## src/rtl/pwm_motor_if.sv

```systemverilog
// -----------------------------------------------------------------------------
// pwm_motor_if
// Command and status bundle for the multi-channel PWM motor driver.
//
// Signals:
//   cmd           packed per-channel commands, channel i at [i*CMD_W +: CMD_W];
//                 MSB = direction (1 = reverse), low CMD_W-1 bits = magnitude
//   cmd_valid     per-channel load strobe
//   estop         level-sensitive emergency stop
//   spd           per-channel PWM speed output
//   dir           per-channel direction output
//   busy          per-channel "not yet settled at target"
//   period_start  one-clk pulse on the first clk of each PWM period
//
// Modports:
//   master  drives commands, observes status (controller / testbench side)
//   slave   the driver itself
// -----------------------------------------------------------------------------
interface pwm_motor_if #(
  parameter int CHANNELS = 2,
  parameter int CMD_W    = 4
);
  logic [CHANNELS*CMD_W-1:0] cmd;
  logic [CHANNELS-1:0]       cmd_valid;
  logic                      estop;
  logic [CHANNELS-1:0]       spd;
  logic [CHANNELS-1:0]       dir;
  logic [CHANNELS-1:0]       busy;
  logic                      period_start;

  modport master (
    output cmd, cmd_valid, estop,
    input  spd, dir, busy, period_start
  );

  modport slave (
    input  cmd, cmd_valid, estop,
    output spd, dir, busy, period_start
  );
endinterface

```

## src/rtl/pwm_motor_ctrl.sv

```systemverilog
// -----------------------------------------------------------------------------
// pwm_motor_ctrl
// Multi-channel PWM motor driver. Each channel turns a signed speed command
// (direction bit + magnitude) into a glitch-free PWM speed output and a
// direction output. Duty ramps by one LSB per step strobe; a direction change
// ramps the duty down to zero, holds a dead time with the output forced low,
// flips direction and ramps back up. estop drops every channel to duty 0
// immediately without any reversal.
//
// Ports:
//   clk  system clock
//   rst  asynchronous, active-low reset
//   bus  pwm_motor_if.slave: cmd / cmd_valid / estop in,
//        spd / dir / busy / period_start out
//
// Timebase (shared by all channels):
//   prescaler 0..PRESCALE-1 -> tick; PWM counter cnt 0..MAX-1 advances on tick,
//   so a period is MAX ticks. The tick on which cnt wraps is the period
//   boundary; every RAMP_PERIODS-th boundary is a step.
// -----------------------------------------------------------------------------
module pwm_motor_ctrl #(
  parameter int CHANNELS     = 2,
  parameter int CMD_W        = 4,
  parameter int PRESCALE     = 100,
  parameter int RAMP_PERIODS = 4,
  parameter int DEAD_PERIODS = 2
) (
  input  logic         clk,
  input  logic         rst,
  pwm_motor_if.slave   bus
);

  localparam int M   = CMD_W - 1;
  localparam int MAX = (1 << M) - 1;
  localparam int PW  = (PRESCALE > 1) ? $clog2(PRESCALE) : 1;
  localparam int RW  = (RAMP_PERIODS > 1) ? $clog2(RAMP_PERIODS) : 1;
  localparam int DW  = $clog2(DEAD_PERIODS + 1);

  typedef enum logic [1:0] {
    ST_RUN  = 2'd0,
    ST_DOWN = 2'd1,
    ST_DEAD = 2'd2
  } state_e;

  typedef struct packed {
    state_e         state;
    logic [M-1:0]   duty;
    logic [M-1:0]   target_mag;
    logic           target_dir;
    logic           cur_dir;
    logic [DW-1:0]  dead_cnt;
  } chan_t;

  // ---------------------------------------------------------------------------
  // Shared timebase
  // ---------------------------------------------------------------------------
  logic [PW-1:0] presc_q;
  logic [M-1:0]  cnt_q;
  logic [RW-1:0] pcnt_q;
  logic          period_start_q;

  logic tick;
  logic wrap;
  logic boundary;
  logic step;

  assign tick     = (presc_q == PW'(PRESCALE - 1));
  assign wrap     = (cnt_q == M'(MAX - 1));
  assign boundary = tick && wrap;
  assign step     = boundary && (pcnt_q == RW'(RAMP_PERIODS - 1));

  // NOTE: every clocked process uses non-blocking assignments so all
  // registers update together from the values present before the edge.
  always_ff @(posedge clk or negedge rst) begin
    if (!rst) begin
      presc_q        <= '0;
      cnt_q          <= '0;
      pcnt_q         <= '0;
      period_start_q <= 1'b0;
    end else begin
      presc_q <= tick ? '0 : presc_q + 1'b1;
      if (tick) begin
        cnt_q <= wrap ? '0 : cnt_q + 1'b1;
      end
      if (boundary) begin
        pcnt_q <= (pcnt_q == RW'(RAMP_PERIODS - 1)) ? '0 : pcnt_q + 1'b1;
      end
      period_start_q <= boundary;
    end
  end

  assign bus.period_start = period_start_q;

  // ---------------------------------------------------------------------------
  // Per-channel state
  // ---------------------------------------------------------------------------
  chan_t               ch_q [CHANNELS];
  chan_t               ch_d [CHANNELS];
  logic [CHANNELS-1:0] spd_q;
  logic [CHANNELS-1:0] spd_d;

  always_ff @(posedge clk or negedge rst) begin
    if (!rst) begin
      for (int i = 0; i < CHANNELS; i++) begin
        ch_q[i] <= '0;
      end
      spd_q <= '0;
    end else begin
      for (int i = 0; i < CHANNELS; i++) begin
        ch_q[i] <= ch_d[i];
      end
      spd_q <= spd_d;
    end
  end

  // Next-state logic. Duty only ever changes on a step (which is also a
  // boundary), i.e. together with cnt wrapping to 0, so every period runs
  // with a single duty value and no pulse is cut short or stretched.
  always_comb begin
    for (int i = 0; i < CHANNELS; i++) begin
      // NOTE: hold every field by default before any branch so that no path
      // through this block leaves a variable unassigned (no latches).
      ch_d[i]  = ch_q[i];
      spd_d[i] = 1'b0;

      if (bus.estop) begin
        // Emergency stop: drop to zero in place, cancel any pending reversal,
        // and ignore commands. The timebase is left running.
        ch_d[i].state      = ST_RUN;
        ch_d[i].duty       = '0;
        ch_d[i].target_mag = '0;
        ch_d[i].target_dir = ch_q[i].cur_dir;
        ch_d[i].dead_cnt   = '0;
      end else begin
        if (bus.cmd_valid[i]) begin
          ch_d[i].target_dir = bus.cmd[i*CMD_W + M];
          ch_d[i].target_mag = bus.cmd[i*CMD_W +: M];
        end

        // cnt ranges 0..MAX-1, so duty 0 never drives high and duty MAX
        // never drives low -- no one-clk glitch at the wrap.
        spd_d[i] = (ch_q[i].state != ST_DEAD) && (cnt_q < ch_q[i].duty);

        unique case (ch_q[i].state)
          ST_RUN: begin
            if (ch_q[i].target_dir != ch_q[i].cur_dir) begin
              ch_d[i].state = ST_DOWN;
            end else if (step) begin
              if (ch_q[i].duty < ch_q[i].target_mag) begin
                ch_d[i].duty = ch_q[i].duty + 1'b1;
              end else if (ch_q[i].duty > ch_q[i].target_mag) begin
                ch_d[i].duty = ch_q[i].duty - 1'b1;
              end
            end
          end

          ST_DOWN: begin
            // Already at zero: enter dead time straight away. Otherwise the
            // step that takes duty to zero is also the dead-time entry.
            if (ch_q[i].duty == '0) begin
              ch_d[i].state    = ST_DEAD;
              ch_d[i].dead_cnt = '0;
            end else if (step) begin
              ch_d[i].duty = ch_q[i].duty - 1'b1;
              if (ch_q[i].duty == M'(1)) begin
                ch_d[i].state    = ST_DEAD;
                ch_d[i].dead_cnt = '0;
              end
            end
          end

          ST_DEAD: begin
            if (boundary) begin
              ch_d[i].dead_cnt = ch_q[i].dead_cnt + 1'b1;
              if (ch_q[i].dead_cnt == DW'(DEAD_PERIODS - 1)) begin
                // Adopt the most recent direction, including one loaded on
                // this very cycle.
                ch_d[i].cur_dir = ch_d[i].target_dir;
                ch_d[i].state   = ST_RUN;
              end
            end
          end

          default: begin
            ch_d[i].state = ST_RUN;
          end
        endcase
      end
    end
  end

  // ---------------------------------------------------------------------------
  // Outputs
  // ---------------------------------------------------------------------------
  assign bus.spd = spd_q;

  // dir is the registered cur_dir; it is held through DOWN and DEAD and only
  // changes on the boundary that ends the dead time.
  always_comb begin
    bus.dir  = '0;
    bus.busy = '0;
    for (int i = 0; i < CHANNELS; i++) begin
      bus.dir[i]  = ch_q[i].cur_dir;
      bus.busy[i] = (ch_q[i].state != ST_RUN) ||
                    (ch_q[i].duty != ch_q[i].target_mag) ||
                    (ch_q[i].target_dir != ch_q[i].cur_dir);
    end
  end

endmodule

```

## src/flat_wrapper.sv

```systemverilog
// flat-port wrapper written by rule: the top's interface ports become plain ports
module pwm_motor_ctrl_flat 
#(
  parameter int CHANNELS     = 2,
  parameter int CMD_W        = 4,
  parameter int PRESCALE     = 100,
  parameter int RAMP_PERIODS = 4,
  parameter int DEAD_PERIODS = 2
)
  (clk, rst, bus_cmd, bus_cmd_valid, bus_estop, bus_spd, bus_dir, bus_busy, bus_period_start);
  pwm_motor_if #(.CHANNELS(CHANNELS), .CMD_W(CMD_W)) bus_i ();
  input  logic clk;
  input  logic rst;
  input wire logic [$bits(bus_i.cmd)-1:0] bus_cmd;
  input wire logic [$bits(bus_i.cmd_valid)-1:0] bus_cmd_valid;
  input wire logic [$bits(bus_i.estop)-1:0] bus_estop;
  output wire logic [$bits(bus_i.spd)-1:0] bus_spd;
  output wire logic [$bits(bus_i.dir)-1:0] bus_dir;
  output wire logic [$bits(bus_i.busy)-1:0] bus_busy;
  output wire logic [$bits(bus_i.period_start)-1:0] bus_period_start;
  assign bus_i.cmd = bus_cmd;
  assign bus_i.cmd_valid = bus_cmd_valid;
  assign bus_i.estop = bus_estop;
  assign bus_spd = bus_i.spd;
  assign bus_dir = bus_i.dir;
  assign bus_busy = bus_i.busy;
  assign bus_period_start = bus_i.period_start;
  pwm_motor_ctrl #(.CHANNELS(CHANNELS), .CMD_W(CMD_W), .PRESCALE(PRESCALE), .RAMP_PERIODS(RAMP_PERIODS), .DEAD_PERIODS(DEAD_PERIODS)) u_core (.clk(clk), .rst(rst), .bus(bus_i));
endmodule
```

## config.mk

```make
export PLATFORM = ihp-sg13g2
export DESIGN_NAME = pwm_motor_ctrl_flat
export DESIGN_NICKNAME = d
export VERILOG_FILES = /design/src/rtl/pwm_motor_if.sv /design/src/rtl/pwm_motor_ctrl.sv /design/src/flat_wrapper.sv
export SDC_FILE = /design/constraint.sdc
export NUM_CORES = 1
export LEC_CHECK = 0
export BUFFER_PORTS_ARGS = -buffer_cell sg13g2_buf_2
export CORE_MARGIN = 20
export CORE_UTILIZATION = 40
export CTS_CLUSTER_SIZE = 7
export DETAILED_ROUTE_END_ITERATION = 7
export PLACE_DENSITY = 0.65
export REMOVE_ABC_BUFFERS = 1
export SLEW_MARGIN = 20
export SYNTH_ARGS = -nofsm -noshare
export SYNTH_HDL_FRONTEND = slang
export SYNTH_SLANG_ARGS = --single-unit
```

## constraint.sdc

```tcl
create_clock -name clk -period 3.5 [get_ports clk]
set_clock_uncertainty 0.15 [all_clocks]
set_input_delay 0.175 -clock clk [delete_from_list [all_inputs] [get_ports clk]]
set_output_delay 0.175 -clock clk [all_outputs]
set_load 0.02 [all_outputs]
```

==> impl_metrics.env, run 1 <==
export IMPL_first_global_vias=1837
export IMPL_synth_seq_cells=39
export IMPL_tap_cells=0
export IMPL_clk_path_buf_depth=2
export IMPL_antenna_found_initial=0
export IMPL_drv_fanout=0
export IMPL_synth_flop_cell="dfrbpq_1"
export IMPL_clock_sinks=39
export IMPL_end_kind="output pin"
export IMPL_gp_congestion=0.4781
export IMPL_cts_clk_slew_worst_paths_ns=0.04
export IMPL_r2r_slack_ns=1.95
export IMPL_nFillCells=572
export IMPL_leakagePower_uw=0.3250
export IMPL_hold_viol_final=0
export IMPL_pwr_share_comb=0.100
export IMPL_power_switching_uw=160.0
export IMPL_synthCells=258
export IMPL_port_buffers=19
export IMPL_layout_min_cycle_time_ns=1.567
export IMPL_start_kind="flip-flop"
export IMPL_min_path_type="in -> reg"
export IMPL_clockPowerShare=0.217
export IMPL_fin_nets=312
export IMPL_area_delta_synth_final_pct=11.63
export IMPL_dp_cells=279
export IMPL_root_buffer="buf_4"
export IMPL_yosysSeqAreaShare=0.4748
export IMPL_die_area_um2=19690
export IMPL_yosysWarnings=1
export IMPL_worstPathMaxFanout=8
export IMPL_max_freq_mhz=638.0
export IMPL_seq_power_share=0.684
export IMPL_rsz0062_at_grt="false"
export IMPL_switching_share=0.1759
export IMPL_detail_route_antenna_nets=0
export IMPL_cts_htree_levels=3
export IMPL_path_class="reg -> out"
export IMPL_p_per_area_nw_per_um2=202.4
export IMPL_instances_no_fill=298
export IMPL_die_h_um=140.3
export IMPL_postSynthAreaPerCell_um2=15.60
export IMPL_antenna_cells=0
export IMPL_drt_initial_drc_count=125
export IMPL_cts_tree="done"
export IMPL_dieWidth_um=140.3
export IMPL_tns_ns=0
export IMPL_routed_wl_mm=6.821
export IMPL_drive_gt1_frac=0.1007
export IMPL_irDropWorstVdd_mv=1.536
export IMPL_status="completed"
export IMPL_worst_pin_slew_ns=0.2911
export IMPL_viasPerCell=6.198
export IMPL_grt_max_degree=9
export IMPL_yosysUniqueCellTypes=28
export IMPL_maxSlewViolCount=0
export IMPL_wl_per_cell_um=22.89
export IMPL_overflow=0
export IMPL_netlist_area_um2=4024
export IMPL_cp_data_required_time_ns=3.17
export IMPL_fin_crit_sh=0.4479
export IMPL_num_rows=25
export IMPL_grt_use_total=0.05081
export IMPL_firstDrtPassIters=5
export IMPL_grt_pass1_wl_mm=11.09
export IMPL_maxCapViolCount=0
export IMPL_clock_latency_ns=0.23
export IMPL_pin_count=20
export IMPL_coreArea_um2=9435
export IMPL_setup_slack_ns=1.933
export IMPL_dp_hpwl_mm=4.903
export IMPL_setup_viol=0
export IMPL_multi_input_comb_area_um2=1965
export IMPL_dp_slack_ns=1.943
export IMPL_drc_errors=0
export IMPL_intPower_uw=749.0
export IMPL_start_util=0.4265
export IMPL_regArea_um2=1911
export IMPL_slew_headroom=0.8839
export IMPL_cts_buffers=9
export IMPL_vias=1847
export IMPL_arrival_ns=1.24
==> worst max-delay path: stages, from the launching register on <==
cell      delay [ns]
dfrbpq_1        0.27
nand2b_1        0.13
nand3_1         0.14
nor4_1          0.24
nand2_1         0.11
buf_2           0.11
==> power by group through the flow <==
stage	Clock (uW)	Combinational, uW	Sequential [uW]
5_1_grt	217	102	622
6_report	197	90.6	622
3_5_place_dp	0	84.1	629
2_1_floorplan	0	50.2	630
3_3_place_gp	0	83.9	628
4_1_cts	201	90.6	622
==> path summary, 6_finish.rpt <==
kind	from	to	cells after the start
worst max-delay path	u_core.ch_q[21]$_DFFE_PN0P_	bus_busy[0]	5
worst min-delay path	bus_cmd_valid[1]	u_core.ch_q[4]$_DFFE_PN0P_	3
worst max register to register	u_core.presc_q[5]$_DFF_PN0_	u_core.ch_q[21]$_DFFE_PN0P_	6
worst min register to register	u_core.presc_q[0]$_DFF_PN0_	u_core.presc_q[0]$_DFF_PN0_	1
max in group asynchronous	rst	u_core.bus.dir[1]$_DFFE_PN0P_	5
min in group asynchronous	rst	u_core.bus.spd[0]$_DFF_PN0_	2
==> synth_stat cells (2+ instances only) <==
library cell  instances  area (um^2)
and2_1                4        36.29
nand2b_1             19        172.4
and4_1                3        43.55
a21oi_1              21        190.5
buf_1                11        79.83
nand3b_1              2        25.40
nand4_1               2        21.77
nor2b_1              11        99.79
o21ai_1              21        190.5
or3_1                 2        25.40
nor4_1                3        32.66
a22oi_1               6        65.09
nand3_1               8        72.58
or2_1                 2        18.14
mux2_1               11        199.6
nor2_1               23        166.9
xnor2_1              11        159.7
inv_1                11        59.88
xor2_1                2        29.03
or4_1                 3        43.55
nor3_1               18        163.3
dfrbpq_1             39         1911
nand2_1              20        145.2
==> flip-flops by register name, summed over array words and instances (netlist names) <==
name / cells
u_core.presc_q: 7
u_core.cnt_q: 3
u_core.bus.dir: 2
u_core.pcnt_q: 2
u_core.ch_q: 22
u_core.bus.spd: 2
u_core.bus.period_start: 1
==> layer usage <==
layer | wire [um] | global-route usage | part of all wire
Metal4 | 49 | 0 | 0.0072
Metal2 | 3805 | 0.1293 | 0.56
Metal3 | 2966 | 0.07991 | 0.43
Metal5 | 0 | 0 | 0
==> cell families after synthesis <==
kind of cell    share of synthesized area
compound gates                     0.1212
xor+xnor                          0.04689
buf+inv                           0.03697
flops                              0.4748
mux                               0.04960
simple gates                       0.2705
==> through the flow <==
| stage | utilization | hold slack [ns] | total power, uW | area, um^2 |
|---|---|---|---|---|
| global route | 0.4762 | 0.001128 | 940.9 | 4492 |
| floorplan | - | 0.07772 | 679.9 | 3935 |
| global placement | 0.4462 | 0.1183 | 712.2 | 4209 |
| detailed placement | 0.4462 | 0.1240 | 712.7 | 4209 |
| CTS | 0.4762 | 0.007031 | 912.7 | 4492 |
| finish | 0.4762 | 0.009473 | 909.3 | 4492 |
==> cell type report <==
type                    count  area share
inverters                  11     0.01333
clock inverters             1    0.001212
multi-input cells         196      0.4374
repair buffers             42     0.09370
flip-flops and latches     39      0.4253
clock buffers               9     0.02908
==> cells in the final DEF, fill, tap and decap left out, drive strengths merged <==
| master | count |
|---|---|
| dfrbpq | 39 |
| buf | 42 |
| nand3 | 8 |
| a22oi | 6 |
| xnor2 | 11 |
| a21o | 1 |
| or3 | 2 |
| mux2 | 11 |
| nand4 | 2 |
| nand3b | 2 |
| nand2 | 20 |
| nor2b | 11 |
| or2 | 2 |
| inv | 12 |
| and2 | 4 |
| and4 | 3 |
| xor2 | 2 |
| a221oi | 1 |
| a21oi | 22 |
| nor2 | 23 |
| nor4 | 4 |
| nand2b | 19 |
| o21ai | 21 |
| dlygate4sd3 | 9 |
| or4 | 3 |
| nor3 | 18 |
==> timing repair <==
| item | in CTS | in global routing |
|---|---|---|
| hold endpoints to repair | 8 | 0 |
| hold buffers | 9 | 0 |
| setup buffers | 0 | 0 |
| gates resized for setup | 0 | 0 |
Power figures use the tool's default switching activity.
==> inputs of run 2 (changes only) <==
clock period = 1.5 ns   (was 3.5 ns; I/O delays follow)
==> run 2 against run 1 <==
  * Count of clock-buffer cells in the layout unchanged
  * Critical path depth grew 2
  * Die area unchanged
  * Cell count up 12%
  * Clock power rose by 130%
==> impl_metrics.env, run 2 (synthesis results as in run 1) <==
export IMPL_status="completed"
export IMPL_largest_register="u_core.ch_q"
export IMPL_cp_data_required_time_ns=1.46
export IMPL_drc_errors=0
export IMPL_endpoint="u_core.ch_q[19]$_DFFE_PN0P_"
export IMPL_worst_pin_slew_ns=0.2910
export IMPL_num_rows=25
export IMPL_fin_util=0.5175
export IMPL_die_h_um=140.3
export IMPL_max_freq_mhz=693.3
export IMPL_first_global_vias=2031
export IMPL_r2r_slack_ns=0.06
export IMPL_detail_route_antenna_nets=0
export IMPL_viasPerCell=5.820
export IMPL_worstPathMaxFanout=3
export IMPL_irDropWorstVdd_mv=6.767
export IMPL_largest_registers="u_core.ch_q x22, u_core.presc_q x7, u_core.cnt_q x3"
export IMPL_pin_count=20
export IMPL_layout_common_cells="38 x dfrbpq_1, 35 x buf_1, 23 x nor2_1"
export IMPL_tap_cells=0
export IMPL_root_buffer="buf_4"
export IMPL_switching_share=0.1718
export IMPL_rsz0062_at_grt="true"
export IMPL_layout_min_cycle_time_ns=1.442
export IMPL_clk_path_buf_depth=2
export IMPL_gp_congestion=0.4778
export IMPL_fin_crit_sh=0.9615
export IMPL_setup_viol=0
export IMPL_drive_gt1_frac=0.1018
export IMPL_tns_ns=0
export IMPL_arrival_ns=1.40
export IMPL_cts_buffers=9
export IMPL_dp_hpwl_mm=5.224
export IMPL_antenna_cells=0
export IMPL_leakagePower_uw=0.3057
export IMPL_maxCapViolCount=0
export IMPL_wl_per_cell_um=21.21
export IMPL_grt_use_total=0.05266
export IMPL_intPower_uw=1767
export IMPL_routed_wl_mm=7.085
export IMPL_vias=1944
export IMPL_start_kind="flip-flop"
export IMPL_startpoint="u_core.presc_q[2]$_DFF_PN0_"
export IMPL_largest_register_ffs=22
export IMPL_drv_fanout=0
export IMPL_reg2regPathDepth=7
export IMPL_pwr_share_comb=0.108
export IMPL_drt_initial_drc_count=97
export IMPL_power_switching_uw=366.6
export IMPL_maxSlewViolCount=0
export IMPL_overflow=0
export IMPL_dieWidth_um=140.3
export IMPL_seq_power_share=0.680
export IMPL_slew_headroom=0.8839
export IMPL_cts_clk_slew_worst_paths_ns=0.04
export IMPL_cts_tree="done"
export IMPL_coreArea_um2=9435
export IMPL_cts_htree_levels=3
export IMPL_port_buffers=19
export IMPL_firstDrtPassIters=4
export IMPL_clock_latency_ns=0.23
export IMPL_grt_max_degree=9
export IMPL_die_area_um2=19690
export IMPL_p_per_area_nw_per_um2=437.1
export IMPL_fin_nets=348
export IMPL_clockPowerShare=0.212
export IMPL_clock_sinks=39
export IMPL_area_delta_synth_final_pct=21.33
export IMPL_start_util=0.4265
export IMPL_end_kind="flip-flop"
export IMPL_antenna_found_initial=0
export IMPL_final_common_cell="dfrbpq_1"
export IMPL_hold_viol_final=0
export IMPL_r2r_end="u_core.ch_q[19]$_DFFE_PN0P_"
export IMPL_grt_pass1_wl_mm=11.69
export IMPL_min_path_type="in -> reg"
export IMPL_path_class="reg -> reg"
export IMPL_r2r_start="u_core.presc_q[2]$_DFF_PN0_"
run 2: power groups by stage:
stage | logic [uW] | registers [uW] | clock network, uW
after floorplan | 117 | 1470 | 0
after global placement | 196 | 1470 | 0
after detailed placement | 195 | 1470 | 0
after CTS | 230 | 1450 | 462
after global routing | 256 | 1450 | 506
final | 230 | 1450 | 452
run 2: worst max-delay path, stage by stage (launching register included):
cell	delay [ns]
dfrbpq_1	0.18
nand2b_2	0.12
or3_1	0.18
or3_1	0.20
or4_1	0.26
buf_2	0.10
xnor2_1	0.09
nor2_1	0.05
run 2: metal layers:
layer / GRT usage / vias up / routed length [um]
Metal1: - / 1076 / -
Metal5: 0 / - / 0
Metal3: 0.08513 / 16 / 3182
Metal2: 0.1310 / 852 / 3853
Metal4: 0 / 0 / 49
run 2: layout make-up:
cell class              count  area (um^2)
fillers                   560         4552
multi-input cells         196         1970
flip-flops and latches     39         1912
repair buffers             78        803.8
clock buffers               9        130.6
inverters                  11        59.88
clock inverters             1        5.443
run 2: how the worst min path moves through the flow:
stage               cells after the start                       endpoint             start  slack, ns
detailed placement                      3     u_core.ch_q[5]$_DFFE_PN0P_        bus_cmd[5]       0.10
global placement                        3    u_core.ch_q[16]$_DFFE_PN0P_        bus_cmd[0]       0.10
global route                            3       u_core.ch_q[3]$_DFF_PN0_  bus_cmd_valid[1]       0.05
CTS                                     3  u_core.bus.dir[1]$_DFFE_PN0P_  bus_cmd_valid[1]       0.05
floorplan                               1    u_core.ch_q[11]$_DFFE_PN0P_         bus_estop      -0.02
finish                                  3  u_core.bus.dir[1]$_DFFE_PN0P_  bus_cmd_valid[1]       0.05
run 2: per-stage QoR:
| step | hold slack (ns) | power, uW | cells | area [um^2] | setup WS, ns |
|---|---|---|---|---|---|
| 3_5_place_dp | 0.1038 | 1663 | 297 | 4342 | 0.01159 |
| 5_1_grt | 0.04945 | 2215 | 334 | 4883 | -0.01190 |
| 4_1_cts | 0.04789 | 2143 | 329 | 4837 | 0.01222 |
| 6_report | 0.05265 | 2134 | 334 | 4883 | 0.05771 |
| 3_3_place_gp | 0.1002 | 1663 | 297 | 4342 | 0.06775 |
| 2_1_floorplan | -0.02228 | 1586 | 246 | 3935 | 0.06468 |
run 2: repair_timing:
| item | CTS | global route |
|---|---|---|
| endpoints found under the setup margin | 1 | 6 |
| gates resized for setup | 0 | 3 |
| pin swaps | 1 | 6 |
| hold buffers | 22 | 0 |
| hold endpoints to repair | 15 | 0 |
| setup buffers | 0 | 5 |
==> inputs of run 3 (changes only) <==
CORE_UTILIZATION = 45   (was 40)
PLACE_DENSITY = 0.71   (was 0.65)
==> run 3 against run 2 <==
  * Register-to-register slack barely moved
  * Clock power rose by 2%
  * Highest routed layer is now Metal5
  * Fmax barely moved
==> impl_metrics.env, run 3 (synthesis results as in run 1) <==
export IMPL_status="completed"
export IMPL_cp_slowest_stage_delay_ns=0.38
export IMPL_dp_hpwl_mm=5.154
export IMPL_cts_tree="done"
export IMPL_hold_viol_final=0
export IMPL_largest_register_ffs=22
export IMPL_routed_wl_metal3_mm=3.040
export IMPL_wl_metal2_mm=4.079
export IMPL_fin_nets=348
export IMPL_grt_pass1_wl_mm=11.74
export IMPL_routed_wl_mm=7.327
export IMPL_cts_htree_levels=3
export IMPL_dp_slack_ns=0.01968
export IMPL_port_buffers=19
export IMPL_fin_util=0.5731
export IMPL_final_common_cell="dfrbpq_1"
export IMPL_max_freq_mhz=692.9
export IMPL_root_buffer="buf_4"
export IMPL_viasPerCell=6.009
export IMPL_start_kind="input pin"
export IMPL_vias=2007
export IMPL_drv_fanout=0
export IMPL_tap_cells=0
export IMPL_overflow=0
export IMPL_slew_headroom=0.8780
export IMPL_die_area_um2=18110
export IMPL_path_class="in -> reg"
export IMPL_pin_count=20
export IMPL_antenna_found_initial=0
export IMPL_largest_registers="u_core.ch_q x22, u_core.presc_q x7, u_core.cnt_q x3"
export IMPL_first_global_vias=1984
export IMPL_coreArea_um2=8535
export IMPL_setup_slack_ns=0.05689
export IMPL_worst_pin_slew_ns=0.3058
export IMPL_clock_sinks=39
export IMPL_area_delta_synth_final_pct=21.55
export IMPL_wl_per_cell_um=21.94
export IMPL_design_area_um2=4892
export IMPL_arrival_ns=1.41
export IMPL_r2r_slack_ns=0.07
export IMPL_maxCapViolCount=0
export IMPL_rsz0062_at_grt="false"
export IMPL_placed_area_um2=4333
export IMPL_tns_ns=0
export IMPL_detail_route_antenna_nets=0
export IMPL_min_path_type="in -> reg"
export IMPL_p_per_area_nw_per_um2=438.9
export IMPL_grt_use_total=0.05879
export IMPL_leakagePower_uw=0.2512
export IMPL_worstPathMaxFanout=1
export IMPL_maxSlewViolCount=0
export IMPL_dr_wl_metal4_um=194
export IMPL_fin_crit_sh=0.9621
export IMPL_cp_common_cell="dlygate4sd3_1"
export IMPL_drt_initial_drc_count=143
export IMPL_start_util=0.4715
export IMPL_highest_layer="Metal5"
export IMPL_irDropWorstVdd_mv=4.634
export IMPL_drive_gt1_frac=0.1138
export IMPL_hold_slack_ns=0.05850
export IMPL_firstDrtPassIters=4
export IMPL_grt_max_degree=9
export IMPL_gp_congestion=0.4797
export IMPL_layout_common_cells="37 x dfrbpq_1, 31 x buf_1, 24 x buf_2"
export IMPL_antenna_cells=0
export IMPL_num_rows=24
export IMPL_dieWidth_um=134.6
export IMPL_cts_buffers=9
export IMPL_cts_clk_slew_worst_paths_ns=0.04
export IMPL_die_h_um=134.6
export IMPL_largest_register="u_core.ch_q"
export IMPL_worstPathCellList="dlygate4sd3_1 > buf_2 > nand2_1 > dlygate4sd3_1 > a21oi_1 > dlygate4sd3_1"
export IMPL_end_kind="flip-flop"
export IMPL_clk_path_buf_depth=2
export IMPL_clock_latency_ns=0.23
export IMPL_critPathSlowestCell="dlygate4sd3_1"
export IMPL_setup_viol=0
export IMPL_cp_data_required_time_ns=1.46
export IMPL_layout_min_cycle_time_ns=1.443
export IMPL_drc_errors=0
-- run 3: changes by cell type in the layout (fill, tap and decap cells not counted) --
cell	previous run	this run
buf_1	35	31
nand2b_2	1	0
buf_2	21	24
buf_4	9	10
nand2b_1	18	19
dfrbpq_2	1	2
dfrbpq_1	38	37
-- run 3: critical path: cells and delay by family --
| family | cells | cell delay, ns |
|---|---|---|
| buffers and inverters | 4 | 1.20 |
| AO/OA/AOI/OAI | 1 | 0.09 |
| AND/OR/NAND/NOR | 1 | 0.04 |
-- run 3: final timing paths --
check,cells after the start,endpoint,from
worst max register to register,6,u_core.ch_q[21]$_DFFE_PN0P_,u_core.presc_q[3]$_DFF_PN0_
worst min register to register,1,u_core.presc_q[1]$_DFF_PN0_,u_core.presc_q[1]$_DFF_PN0_
min in group asynchronous,2,u_core.presc_q[2]$_DFF_PN0_,rst
max in group asynchronous,4,u_core.bus.dir[1]$_DFFE_PN0P_,rst
worst max-delay path,6,u_core.ch_q[6]$_DFFE_PN0P_,bus_cmd[6]
worst min-delay path,3,u_core.ch_q[3]$_DFF_PN0_,bus_cmd_valid[1]
-- run 3: per-stage QoR --
step | total power, uW | instances
floorplan | 1586 | 246
global placement | 1661 | 295
detailed placement | 1665 | 295
CTS | 2150 | 327
global route | 2225 | 334
finish | 2147 | 334
-- run 3: per-layer routing --
layer / vias up / GRT usage
Metal1: 1076 / -
Metal2: 892 / 0.1612
Metal3: 37 / 0.08292
Metal4: 2 / 0.001322
Metal5: - / 0
-- run 3: area by class of cell --
type                            count  area, um^2
Inverter                           11       59.88
Fill cell                         481        3643
Sequential cell                    39        1914
Clock inverter                      1       5.443
Clock buffer                        9       130.6
Timing Repair Buffer               78       816.5
Multi-Input combinational cell    196        1965
-- run 3: timing repair --
item / CTS / global route
setup endpoints to repair: 0 / 13
hold buffers: 22 / 0
setup buffers: 0 / 7
resized for setup: 0 / 3
hold endpoints to repair: 16 / 0
-- run 3: report_power, final --
group	total (uW)	switching, uW	internal [uW]
Sequential	1450	19.7	1430
Clock	459	237	222
Combinational	235	121	114
